## src/rtl/fetch_mem_ctrl.sv

```systemverilog
// rtl/fetch_mem_ctrl.sv - single-port memory master: PC, instruction prefetch queue, data access arbitration
// Data accesses always win the port; fetches are issued only when a queue slot is reserved.
module fetch_mem_ctrl #(
  parameter int AW       = 13,
  parameter int DW       = 18,
  parameter int FQ_DEPTH = 2,
  parameter int RESET_PC = 0
) (
  input  logic          clk,
  input  logic          rst,
  input  logic          redirect_vld,
  input  logic [AW-1:0] redirect_pc,
  output logic          instr_vld,
  output logic [DW-1:0] instr_data,
  output logic [AW-1:0] instr_pc,
  input  logic          instr_rdy,
  input  logic          dreq_vld,
  input  logic          dreq_we,
  input  logic [AW-1:0] dreq_addr,
  input  logic [DW-1:0] dreq_wdata,
  output logic          dreq_rdy,
  output logic          dresp_vld,
  output logic [DW-1:0] dresp_data,
  output logic [AW-1:0] mem_address,
  output logic          mem_re_en,
  output logic          mem_wr_en,
  output logic [DW-1:0] mem_datain,
  input  logic [DW-1:0] mem_dataout
);

  localparam int PW = (FQ_DEPTH > 1) ? $clog2(FQ_DEPTH) : 1;
  localparam int CW = PW + 1;

  typedef enum logic [1:0] {IF_NONE, IF_FETCH, IF_DREAD} inflight_t;

  inflight_t       r_inflight, w_inflight_nxt;
  logic [AW-1:0]   r_pc;
  logic [AW-1:0]   r_fetch_pc;
  logic [DW-1:0]   r_q_data [FQ_DEPTH];
  logic [AW-1:0]   r_q_pc   [FQ_DEPTH];
  logic [PW-1:0]   r_rd_ptr, r_wr_ptr;
  logic [CW-1:0]   r_count;

  logic            w_data_op;
  logic            w_fetch;
  logic            w_push;
  logic            w_pop;
  logic [CW-1:0]   w_reserved;

  // Slots already spoken for: queued entries plus a fetch whose word returns this cycle.
  assign w_reserved = r_count + {{(CW-1){1'b0}}, (r_inflight == IF_FETCH)};
  assign w_data_op  = dreq_vld & ~rst;
  assign w_fetch    = ~rst & ~dreq_vld & ~redirect_vld & (w_reserved < CW'(FQ_DEPTH));
  // A redirect drops the returning fetch word and any pop in the same cycle.
  assign w_push     = (r_inflight == IF_FETCH) & ~redirect_vld;
  assign w_pop      = (r_count != '0) & instr_rdy & ~redirect_vld;

  assign dreq_rdy    = w_data_op;
  assign mem_address = w_data_op ? dreq_addr : r_pc;
  assign mem_re_en   = (w_data_op & ~dreq_we) | w_fetch;
  assign mem_wr_en   = w_data_op & dreq_we;
  assign mem_datain  = dreq_wdata;

  assign dresp_vld   = (r_inflight == IF_DREAD);
  assign dresp_data  = mem_dataout;

  assign instr_vld   = (r_count != '0);
  assign instr_data  = r_q_data[r_rd_ptr];
  assign instr_pc    = r_q_pc[r_rd_ptr];

  always_comb begin
    w_inflight_nxt = IF_NONE;
    if (w_data_op && !dreq_we) begin
      w_inflight_nxt = IF_DREAD;
    end else if (w_fetch) begin
      w_inflight_nxt = IF_FETCH;
    end
  end

  always_ff @(posedge clk or posedge rst) begin
    if (rst) begin
      r_inflight <= IF_NONE;
    end else begin
      r_inflight <= w_inflight_nxt;
    end
  end

  always_ff @(posedge clk or posedge rst) begin
    if (rst) begin
      r_pc       <= AW'(RESET_PC);
      r_fetch_pc <= '0;
      r_rd_ptr   <= '0;
      r_wr_ptr   <= '0;
      r_count    <= '0;
      for (int i = 0; i < FQ_DEPTH; i++) begin
        r_q_data[i] <= '0;
        r_q_pc[i]   <= '0;
      end
    end else begin
      if (redirect_vld) begin
        r_pc <= redirect_pc;
      end else if (w_fetch) begin
        r_pc <= r_pc + {{(AW-1){1'b0}}, 1'b1};
      end
      if (w_fetch) begin
        r_fetch_pc <= r_pc;
      end
      if (w_push) begin
        r_q_data[r_wr_ptr] <= mem_dataout;
        r_q_pc[r_wr_ptr]   <= r_fetch_pc;
      end
      if (redirect_vld) begin
        r_rd_ptr <= '0;
        r_wr_ptr <= '0;
        r_count  <= '0;
      end else begin
        r_wr_ptr <= r_wr_ptr + {{(PW-1){1'b0}}, w_push};
        r_rd_ptr <= r_rd_ptr + {{(PW-1){1'b0}}, w_pop};
        r_count  <= r_count + {{(CW-1){1'b0}}, w_push} - {{(CW-1){1'b0}}, w_pop};
      end
    end
  end

endmodule

```

## config.mk

```make
export PLATFORM = asap7
export DESIGN_NAME = fetch_mem_ctrl
export DESIGN_NICKNAME = d
export VERILOG_FILES = /design/src/rtl/fetch_mem_ctrl.sv
export SDC_FILE = /design/constraint.sdc
export NUM_CORES = 1
export LEC_CHECK = 0
export BUFFER_PORTS_ARGS = -buffer_cell BUFx2_ASAP7_75t_R
export CAP_MARGIN = 20
export CELL_PAD_IN_SITES_DETAIL_PLACEMENT = 1
export CELL_PAD_IN_SITES_GLOBAL_PLACEMENT = 1
export CORE_MARGIN = 1.2
export CORE_UTILIZATION = 47
export CORNER = WC
export CTS_BUF_LIST = BUFx4_ASAP7_75t_R BUFx8_ASAP7_75t_R
export CTS_CLUSTER_DIAMETER = 20
export DETAILED_ROUTE_END_ITERATION = 12
export HOLD_SLACK_MARGIN = 2.0
export PLACE_DENSITY_LB_ADDON = 0.1
export SLEW_MARGIN = 20
export SYNTH_ARGS = -nofsm -noshare
export SYNTH_HDL_FRONTEND = slang
export SYNTH_SLANG_ARGS = --single-unit
```

## constraint.sdc

```tcl
# times in ps, capacitances in fF
create_clock -name clk -period 1406 [get_ports clk]
set_clock_uncertainty 5 [all_clocks]
set_input_delay 140.6 -clock clk [delete_from_list [all_inputs] [get_ports clk]]
set_output_delay 140.6 -clock clk [all_outputs]
set_load 5 [all_outputs]
```

==> results.py, run 1 <==
metrics = {
    "detailed_routing": {
        "drt_iter0_drc": 116,
        "drt_pre_antenna_iters": 2,
        "m4_length_microns": 99,
        "routed_via_density": 6.43,
        "m3_length_microns": 755,
        "route.detailed.drc": 0,
        "avgRoutedWirePerCell_microns": 1.95,
        "route.layer.m2.wl_microns": 637,
        "ant_nets": 0,
        "finalWirelength_microns": 1560,
        "dr_total_vias": 5130,
    },
    "cts": {
        "clock_tree.root_cell": "BUFx4_ASAP7_75t_R",
        "postCtsSetupRepairBufs": 0,
        "cts.clk_slew.worst_paths_ps": 40,
        "tritoncts": "done",
        "worst_skew_pair.late_latency_ps": 95,
        "htreeDepth": 3,
        "cts_max_path_buffers": 2,
        "count_of_clock_tree_sinks": 94,
        "cts_made_buffers": 9,
        "postCtsHoldBufs": 0,
        "cts.repair.resized": 0,
    },
    "sta": {
        "worstMarginPinSlew_ps": 223,
        "rsz0062_at_grt": "false",
        "setup_total_negative_slack_ps": 0,
        "post-route-period-util": 0.528,
        "final-hold-violation-count": 0,
        "worst_slack_ps": 664,
        "setup_violations": 0,
        "worst_slew_margin_rel": 0.304,
        "maxClockFrequency_mhz": 1350,
        "final.min_clock_period_ps": 742,
        "slew_violations": 0,
    },
    "layout": {
        "area.sequential_sq_um": 35.6,
        "fraction_of_the_core_area_covered_by_cells_at_the_end_of_the_flow": 0.563,
        "mostFrequentLayoutCells": "BUFx2_ASAP7_75t_R, OA21x2_ASAP7_75t_R, DFFASRHQNx1_ASAP7_75t_R, TIEHIx1_ASAP7_75t_R, NAND2x1_ASAP7_75t_R",
        "nets": 770,
        "filler_cell_count": 1180,
        "multi_input_comb_area_sq_um": 30.7,
        "post_route_cells_drive_above_1_share": 0.412,
        "flow.area_growth_from_synthesis_pct": 17.8,
        "antenna-diode-count": 0,
        "layout_commonest_cell": "BUFx2_ASAP7_75t_R",
    },
    "global_route": {
        "grt_use_m2": 0.193,
        "largest_net_degree_at_the_start_of_global_routing": 69,
        "gr-total-overflow": 0,
        "track_usage": 0.0849,
        "gr-usage-m4": 0.0259,
        "top_usage_layer": "M2",
        "use_m3": 0.169,
        "grt_pass1_vias": 5103,
        "grt_first_pass_wirelength_microns": 2500,
    },
    "critical_path": {
        "crit_path_max_fanout": 26,
        "timing.critical_path.from_type": "flip-flop",
        "timing.critical_path.slowest_stage_cell": "DFFASRHQNx1_ASAP7_75t_R",
        "critPathRequiredTime_ps": 1260,
        "crit_start": "r_count[1]",
        "timing.critical_path.to_type": "output pin",
        "worst-setup-path-type": "flip-flop to output pin",
        "worst_path_most_repeated_cell": "OR4x1_ASAP7_75t_R",
        "crit_path_max_incr_delay_ps": 127,
        "crit-reg2reg-launch": "r_count[1]",
        "data_arrival_time_at_the_worst_slack_endpoint_ps": 596,
        "cp_cell_sequence": "OR4x1, OR4x1, OA21x2, INVx5, OR2x2, BUFx2",
    },
    "floorplan": {
        "floorplan.initialDensity": 0.478,
        "core_region_area_sq_um": 156,
        "fp.dieArea_sq_um": 224,
        "fp.dieH_microns": 15.0,
        "design.portCount": 153,
        "std_cell_rows": 46,
        "die_width_microns": 15.0,
    },
    "synth": {
        "synth_seq_area_share": 0.479,
        "synth.yosys.warnings": 1,
        "ys_ff_latch": 94,
        "instance_count_of_the_mapped_netlist": 538,
        "syn_area_per_cell_sq_um": 0.138,
        "syn_area_sq_um": 74.3,
        "netlist-cell-type-count": 27,
    },
    "place": {
        "count_of_port_buffers_added_during_placement": 116,
        "finalWeightedCongestion": 0.536,
        "dp_slack_ps": 692,
        "detailedPlacementHpwl_microns": 1130,
    },
    "outcome": {
        "outcome": "completed",
    },
    "power_and_ir_drop": {
        "ir_worst_vdd_uv": 502,
        "design_power_total_mw": 0.175,
        "power_density_nw_per_um2": 1990,
        "total_leakage_power_nw": 840,
    },
    "job": {
        "drv_cap": 0,
    },
    "hold_path": {
        "class_of_the_worst_hold_path": "input pin to async pin",
    },
}
==> metal layers <==
layer,share of wire,vias to the layer above
M2,0.41,2860
M6,0,0
M5,0.041,0
M4,0.064,99
M3,0.49,234
M1,-,1937
M7,0,-
==> cell type report <==
type	count	area share
clock buffer	13	0.0151
clock inverter	2	0.00133
tap	92	0.0306
inverter	57	0.0296
multi-input combinational	319	0.351
tie	94	0.0469
sequential	94	0.407
timing repair buffer	127	0.119
==> flip-flops by register name, indices dropped and copies added (netlist names) <==
register / flops
r_count: 2
r_fetch_pc: 13
r_inflight: 2
r_pc: 13
r_q_data: 36
r_q_pc: 26
r_rd_ptr: 1
r_wr_ptr: 1
==> synthesized netlist by cell type <==
library cell / n / area share
DFFASRHQNx1_ASAP7_75t_R: 94 / 0.48
OA21x2_ASAP7_75t_R: 94 / 0.13
NAND2x1_ASAP7_75t_R: 75 / 0.088
BUFx2_ASAP7_75t_R: 62 / 0.061
INVx1_ASAP7_75t_R: 56 / 0.033
AO21x1_ASAP7_75t_R: 32 / 0.038
OR2x2_ASAP7_75t_R: 24 / 0.028
AND2x2_ASAP7_75t_R: 22 / 0.026
AOI21x1_ASAP7_75t_R: 18 / 0.028
NOR2x1_ASAP7_75t_R: 16 / 0.019
OR3x1_ASAP7_75t_R: 8 / 0.0094
AO32x1_ASAP7_75t_R: 7 / 0.011
AND3x1_ASAP7_75t_R: 6 / 0.0071
BUFx6f_ASAP7_75t_R: 4 / 0.0078
AND4x1_ASAP7_75t_R: 3 / 0.0041
OR4x1_ASAP7_75t_R: 3 / 0.0041
AO222x2_ASAP7_75t_R: 2 / 0.0047
AO22x1_ASAP7_75t_R: 2 / 0.0035
XNOR2x2_ASAP7_75t_R: 2 / 0.0043
AO221x2_ASAP7_75t_R: 1 / 0.0022
BUFx12f_ASAP7_75t_R: 1 / 0.0035
INVx5_ASAP7_75t_R: 1 / 0.0014
OA211x2_ASAP7_75t_R: 1 / 0.0016
OAI21x1_ASAP7_75t_R: 1 / 0.0016
OR5x1_ASAP7_75t_R: 1 / 0.0016
TIEHIx1_ASAP7_75t_R: 1 / 0.00059
XOR2x2_ASAP7_75t_R: 1 / 0.0022
==> worst paths after layout <==
| kind | end | slack [ps] | depth (start not counted) |
|---|---|---|---|
| min | r_inflight[0] | 55 | 2 |
| min reg2reg | r_q_pc[22] | 79 | 1 |
| min in group clk | r_pc[10] | 67 | 2 |
| max reg2reg | r_pc[1] | 873 | 6 |
| max in group asynchronous | r_q_pc[1] | 1141 | 4 |
| max | mem_re_en | 664 | 6 |
==> cell families after synthesis <==
family,after synthesis,synth area share
AO/OA/AOI/OAI,158,0.219
XOR/XNOR,3,0.00647
other,1,0.000588
AND/OR/NAND/NOR,158,0.188
buffers and inverters,124,0.107
flip-flops,94,0.479
==> power breakdown <==
group          internal (mW)  total [mW]  switching (mW)  leakage, nW
logic                 0.0299      0.0637          0.0332          591
registers             0.0688      0.0785         0.00949          227
clock network         0.0133      0.0325          0.0193         22.9
==> critical path, delay by kind of cell (launching register included) <==
kind,cells,cell delay (ps)
flops,1,127
buf+inv,2,103
simple gates,3,180
compound gates,1,89
==> through the flow <==
stage               hold slack (ps)  area, sq um  instances
floorplan                      76.8         78.4        631
global placement               79.8         84.6        777
detailed placement             80.5         84.6        777
CTS                            64.6         86.0        792
global route                   48.4         87.6        798
finish                         54.6         87.6        798
(Power assumes the default switching activity.)
==> run 2, diff against run 1 <==
--- a/config.mk
+++ b/config.mk
@@ -10,7 +10,7 @@
 export CELL_PAD_IN_SITES_DETAIL_PLACEMENT = 1
 export CELL_PAD_IN_SITES_GLOBAL_PLACEMENT = 1
 export CORE_MARGIN = 1.2
-export CORE_UTILIZATION = 47
+export CORE_UTILIZATION = 43
 export CORNER = WC
 export CTS_BUF_LIST = BUFx4_ASAP7_75t_R BUFx8_ASAP7_75t_R
 export CTS_CLUSTER_DIAMETER = 20
==> constraint.sdc (replaced) <==
# times in ps, capacitances in fF
create_clock -name clk -period 700 [get_ports clk]
set_clock_uncertainty 5 [all_clocks]
set_input_delay 70 -clock clk [delete_from_list [all_inputs] [get_ports clk]]
set_output_delay 70 -clock clk [all_outputs]
set_load 5 [all_outputs]
==> results.py, run 2 (same netlist as run 1, synthesis figures left out) <==
metrics = {
    "place": {
        "detailedPlacementHpwl_microns": 1110,
        "count_of_port_buffers_added_during_placement": 116,
        "finalWeightedCongestion": 0.531,
    },
    "hold_path": {
        "timing.hold.worst_path_depth": 2,
        "holdPathEnd": "r_pc[7]",
        "class_of_the_worst_hold_path": "input pin to flip-flop",
        "worst_hold_startpoint": "redirect_pc[7]",
    },
    "floorplan": {
        "design.portCount": 153,
        "std_cell_rows": 48,
        "core_region_area_sq_um": 169,
        "floorplan.initialDensity": 0.439,
        "fp.dieH_microns": 15.5,
        "fp.dieArea_sq_um": 242,
        "die_width_microns": 15.5,
    },
    "cts": {
        "worst_skew_pair.late_latency_ps": 96,
        "clock_tree.root_cell": "BUFx4_ASAP7_75t_R",
        "htreeDepth": 3,
        "postCtsSetupRepairBufs": 0,
        "cts_made_buffers": 9,
        "cts.clk_slew.worst_paths_ps": 41,
        "tritoncts": "done",
        "cts.repair.resized": 0,
        "cts_max_path_buffers": 2,
        "count_of_clock_tree_sinks": 94,
    },
    "sta": {
        "final.min_clock_period_ps": 652,
        "slew_violations": 0,
        "worstMarginPinSlew_ps": 235,
        "setup_total_negative_slack_ps": 0,
        "setup_violations": 0,
        "post-route-period-util": 0.931,
        "rsz0062_at_grt": "false",
        "hold_slack_ps": 10.7,
        "maxClockFrequency_mhz": 1530,
        "worst_slew_margin_rel": 0.266,
        "final-hold-violation-count": 0,
    },
    "global_route": {
        "grt_pass1_vias": 5150,
        "grt_first_pass_wirelength_microns": 2540,
        "track_usage": 0.0798,
        "gr-total-overflow": 0,
        "largest_net_degree_at_the_start_of_global_routing": 75,
    },
    "detailed_routing": {
        "route.layer.m2.wl_microns": 632,
        "m3_length_microns": 763,
        "avgRoutedWirePerCell_microns": 1.93,
        "highest-signal-layer": "M5",
        "dr_total_vias": 5292,
        "drt_pre_antenna_iters": 4,
        "m4_length_microns": 132,
        "finalWirelength_microns": 1590,
        "drt_iter0_drc": 167,
        "ant_nets": 0,
        "route.detailed.drc": 0,
        "routed_via_density": 6.42,
    },
    "job": {
        "drv_cap": 0,
    },
    "critical_path": {
        "crit_path_max_fanout": 23,
        "r2r_cells": 6,
        "critPathRequiredTime_ps": 625,
        "setup.reg_to_reg.worst_slack_ps": 187,
        "timing.critical_path.from_type": "flip-flop",
        "timing.critical_path.to_type": "output pin",
        "crit-reg2reg-launch": "r_count[1]",
        "crit_start": "r_count[1]",
        "data_arrival_time_at_the_worst_slack_endpoint_ps": 577,
        "worstReg2RegEnd": "r_pc[1]",
        "worst-setup-path-type": "flip-flop to output pin",
    },
    "power_and_ir_drop": {
        "switching_power_mw": 0.128,
        "internal_power_mw": 0.227,
        "clock_power_share": 0.198,
        "ir_worst_vdd_uv": 1030,
        "comb_power_share": 0.360,
        "design_power_total_mw": 0.355,
        "total_leakage_power_nw": 847,
        "power_switching_share": 0.360,
        "power_density_nw_per_um2": 4000,
        "power.share.sequential": 0.442,
    },
    "layout": {
        "fraction_of_the_core_area_covered_by_cells_at_the_end_of_the_flow": 0.524,
        "mostFrequentLayoutCells": "BUFx2_ASAP7_75t_R, OA21x2_ASAP7_75t_R, DFFASRHQNx1_ASAP7_75t_R, TIEHIx1_ASAP7_75t_R, NAND2x1_ASAP7_75t_R",
        "largestRegisters": "r_q_data: 36 flops, r_q_pc: 26 flops",
        "nets": 791,
        "post_route_cells_drive_above_1_share": 0.430,
        "flow.area_growth_from_synthesis_pct": 19.5,
        "layout_commonest_cell": "BUFx2_ASAP7_75t_R",
        "largest_reg_flops": 36,
        "filler_cell_count": 1250,
        "antenna-diode-count": 0,
        "registers.top_by_ff_count": "r_q_data",
    },
    "outcome": {
        "outcome": "completed",
    },
}
## run 2: worst max-delay path by stage
stage,end,slack [ps],cells past startpoint
detailed placement,mem_re_en,124,7
floorplan,mem_address[11],46,6
finish,mem_re_en,48,6
global placement,mem_re_en,127,7
global route,mem_re_en,22,6
CTS,mem_re_en,20,6
## run 2: area by class of cell
type | instances | area, sq um | area share
tie cells | 94 | 4.11 | 0.0463
clock buffers | 11 | 1.27 | 0.0143
multi-input cells | 320 | 30.8 | 0.347
repair buffers | 147 | 11.2 | 0.126
inverters | 57 | 2.60 | 0.0292
flip-flops and latches | 94 | 35.6 | 0.401
clock inverters | 5 | 0.394 | 0.00443
well taps | 96 | 2.80 | 0.0315
## run 2: timing repair
item | CTS | global route
endpoints found under the hold margin | 39 | 3
setup endpoints to repair | 0 | 1
hold buffers | 21 | 3
## run 2: metal layers
layer  vias to the layer above  GRT usage
M1                        1982          -
M2                        2935      0.182
M3                         274      0.155
M4                         101     0.0261
M5                           0     0.0275
M6                           0          0
M7                           -          0
## run 2: power by group through the flow
stage | clock network [mW] | registers (mW) | logic [mW]
6_report | 0.0705 | 0.157 | 0.128
5_1_grt | 0.0753 | 0.159 | 0.135
4_1_cts | 0.0718 | 0.157 | 0.129
3_5_place_dp | 0 | 0.161 | 0.126
3_3_place_gp | 0 | 0.160 | 0.125
2_1_floorplan | 0 | 0.158 | 0.105
## run 2: stage by stage
step | instances | instance area [sq um] | setup slack, ps
6_report | 824 | 88.8 | 48.3
5_1_grt | 824 | 88.8 | 22.3
4_1_cts | 818 | 88.0 | 20.4
3_5_place_dp | 781 | 84.8 | 124
3_3_place_gp | 781 | 84.8 | 127
2_1_floorplan | 631 | 78.4 | 45.8
## run 2: worst max-delay path: stages (launching register included)
cell and delay [ps]:
DFFASRHQNx1_ASAP7_75t_R 128, OR4x1_ASAP7_75t_R 66, OR4x1_ASAP7_75t_R 73, OA21x2_ASAP7_75t_R 73
INVx5_ASAP7_75t_R 52, OR2x2_ASAP7_75t_R 45, BUFx2_ASAP7_75t_R 40
==> run 3, diff against run 2 <==
--- a/config.mk
+++ b/config.mk
@@ -5,12 +5,13 @@
 export SDC_FILE = /design/constraint.sdc
 export NUM_CORES = 1
 export LEC_CHECK = 0
+export ABC_AREA = 1
 export BUFFER_PORTS_ARGS = -buffer_cell BUFx2_ASAP7_75t_R
 export CAP_MARGIN = 20
 export CELL_PAD_IN_SITES_DETAIL_PLACEMENT = 1
 export CELL_PAD_IN_SITES_GLOBAL_PLACEMENT = 1
 export CORE_MARGIN = 1.2
-export CORE_UTILIZATION = 43
+export CORE_UTILIZATION = 44
 export CORNER = WC
 export CTS_BUF_LIST = BUFx4_ASAP7_75t_R BUFx8_ASAP7_75t_R
 export CTS_CLUSTER_DIAMETER = 20
==> results.py, run 3 <==
metrics = {
    "layout": {
        "stdcell_count": 842,
        "largestRegisters": "r_q_data: 36 flops, r_q_pc: 26 flops",
        "fraction_of_the_core_area_covered_by_cells_at_the_end_of_the_flow": 0.539,
        "post_route_cells_drive_above_1_share": 0.340,
        "largest_reg_flops": 36,
        "mostFrequentLayoutCells": "BUFx2_ASAP7_75t_R, DFFASRHQNx1_ASAP7_75t_R, TIEHIx1_ASAP7_75t_R",
        "layout_commonest_cell": "BUFx2_ASAP7_75t_R",
        "post-route-cell-area_sq_um": 92.0,
        "antenna-diode-count": 0,
        "nets": 809,
        "flow.area_growth_from_synthesis_pct": 18.9,
        "registers.top_by_ff_count": "r_q_data",
    },
    "floorplan": {
        "design.portCount": 153,
        "std_cell_rows": 48,
        "floorplan.initialDensity": 0.453,
        "fp.dieArea_sq_um": 245,
        "die_width_microns": 15.7,
        "core_region_area_sq_um": 171,
        "fp.dieH_microns": 15.7,
    },
    "detailed_routing": {
        "route.detailed.drc": 0,
        "drt_pre_antenna_iters": 4,
        "routed_via_density": 6.38,
        "avgRoutedWirePerCell_microns": 2.00,
        "highest-signal-layer": "M5",
        "finalWirelength_microns": 1690,
        "m3_length_microns": 826,
        "route.layer.m2.wl_microns": 658,
        "m4_length_microns": 125,
        "drt_iter0_drc": 106,
        "dr_total_vias": 5372,
        "ant_nets": 0,
    },
    "synth": {
        "ys_ff_latch": 94,
        "synthFlopType": "DFFASRHQNx1_ASAP7_75t_R",
        "synthDominantAreaCellType": "DFFASRHQNx1_ASAP7_75t_R",
        "syn_area_per_cell_sq_um": 0.139,
        "synth_seq_area_share": 0.461,
        "syn_area_sq_um": 77.4,
        "synth_largest_type_area_fraction": 0.461,
        "proportion_of_register_bits_with_asynchronous_set_or_reset_after_synthesis": 1.00,
        "synthMostInstantiatedCell": "DFFASRHQNx1_ASAP7_75t_R",
        "synth.cells.most_frequent": "DFFASRHQNx1_ASAP7_75t_R, AO21x1_ASAP7_75t_R, NAND2x1_ASAP7_75t_R, NOR2x1_ASAP7_75t_R, BUFx2_ASAP7_75t_R",
        "synth.area.top_cells": "DFFASRHQNx1_ASAP7_75t_R, AO21x1_ASAP7_75t_R, NAND2x1_ASAP7_75t_R, NOR2x1_ASAP7_75t_R, BUFx2_ASAP7_75t_R",
        "netlist-cell-type-count": 22,
        "instance_count_of_the_mapped_netlist": 556,
        "synth.yosys.warnings": 1,
    },
    "sta": {
        "rsz0062_at_grt": "false",
        "worst_slack_ps": 113,
        "post-route-period-util": 0.839,
        "final-hold-violation-count": 0,
        "worst_slew_margin_rel": 0.299,
        "worstMarginPinSlew_ps": 224,
        "final.min_clock_period_ps": 587,
        "hold_slack_ps": 9.85,
        "setup_total_negative_slack_ps": 0,
        "setup_violations": 0,
        "maxClockFrequency_mhz": 1700,
        "slew_violations": 0,
    },
    "critical_path": {
        "critPathRequiredTime_ps": 625,
        "worst-setup-path-type": "flip-flop to output pin",
        "timing.critical_path.from_type": "flip-flop",
        "data_arrival_time_at_the_worst_slack_endpoint_ps": 512,
        "timing.critical_path.to_type": "output pin",
        "crit_path_max_fanout": 43,
    },
    "place": {
        "detailedPlacementHpwl_microns": 1250,
        "count_of_port_buffers_added_during_placement": 116,
        "finalWeightedCongestion": 0.548,
        "dp_slack_ps": 194,
        "placed_area_sq_um": 88.1,
        "place_inst": 803,
    },
    "global_route": {
        "gr-total-overflow": 0,
        "largest_net_degree_at_the_start_of_global_routing": 88,
        "grt_pass1_vias": 5348,
        "track_usage": 0.0851,
        "grt_first_pass_wirelength_microns": 2710,
    },
    "cts": {
        "count_of_clock_tree_sinks": 94,
        "htreeDepth": 3,
        "tritoncts": "done",
        "cts.clk_slew.worst_paths_ps": 42,
        "clock_tree.root_cell": "BUFx4_ASAP7_75t_R",
        "postCtsHoldBufs": 21,
        "cts_made_buffers": 9,
        "postCtsSetupRepairBufs": 0,
        "cts.repair.resized": 0,
        "worst_skew_pair.late_latency_ps": 96,
        "cts_max_path_buffers": 2,
    },
    "power_and_ir_drop": {
        "total_leakage_power_nw": 884,
        "design_power_total_mw": 0.357,
        "power_density_nw_per_um2": 3880,
        "ir_worst_vdd_uv": 1150,
    },
    "hold_path": {
        "class_of_the_worst_hold_path": "input pin to async pin",
    },
    "outcome": {
        "outcome": "completed",
    },
    "job": {
        "drv_cap": 0,
    },
}
==> run 3: cell count changes in the layout (fill, tap and decap cells not counted), moves of 16 or more <==
cell / delta
OA21x2_ASAP7_75t_R: -61
AO21x1_ASAP7_75t_R: +45
NOR2x1_ASAP7_75t_R: +39
OR2x2_ASAP7_75t_R: -24
OAI21x1_ASAP7_75t_R: +21
NAND2x1_ASAP7_75t_R: -20
INVx1_ASAP7_75t_R: -17
AND3x1_ASAP7_75t_R: +16
==> run 3: final cells by class <==
type	instances	area, sq um
clock buffers	11	1.27
clock inverters	5	0.394
inverters	44	2.07
fillers	1238	78.8
multi-input cells	351	34.3
flip-flops and latches	94	35.6
well taps	96	2.80
repair buffers	147	11.4
tie cells	94	4.11
==> run 3: power by group <==
part	internal [mW]	switching, mW	leakage [nW]
logic	0.0578	0.0748	615
clock network	0.0283	0.0427	27.5
registers	0.135	0.0170	241
==> run 3: path summary, 6_finish.rpt <==
| path | startpoint | to | slack (ps) | cells past startpoint |
|---|---|---|---|---|
| setup reg to reg | r_inflight[0] | r_q_data[12] | 197 | 7 |
| max in group asynchronous | rst | r_q_data[30] | 526 | 5 |
| hold / removal | rst | r_pc[7] | 10 | 3 |
| hold reg to reg | r_pc[3] | r_pc[3] | 84 | 1 |
| min in group clk | redirect_pc[4] | r_pc[4] | 14 | 4 |
| setup / recovery | r_rd_ptr | instr_pc[5] | 113 | 4 |
==> run 3: critical path, stage by stage, from the launching register on <==
cell and delay [ps]:
DFFASRHQNx1_ASAP7_75t_R 143, BUFx3_ASAP7_75t_R 115, NOR2x1_ASAP7_75t_R 51, AO21x1_ASAP7_75t_R 40
BUFx2_ASAP7_75t_R 43
==> run 3: cell families after synthesis <==
logic type / share of synthesized area
AOI/OAI and AO/OA: 0.212
xor gates and xnor gates: 0.0166
buffers and inverters: 0.0959
DFF: 0.461
and+or+nand+nor: 0.215
other: 0.000565
==> run 3: routing by layer <==
metal | up-vias | track usage
M6 | 0 | 0
M5 | 0 | 0.0292
M3 | 267 | 0.168
M2 | 2963 | 0.192
M4 | 115 | 0.0266
M1 | 2027 | -
M7 | - | 0
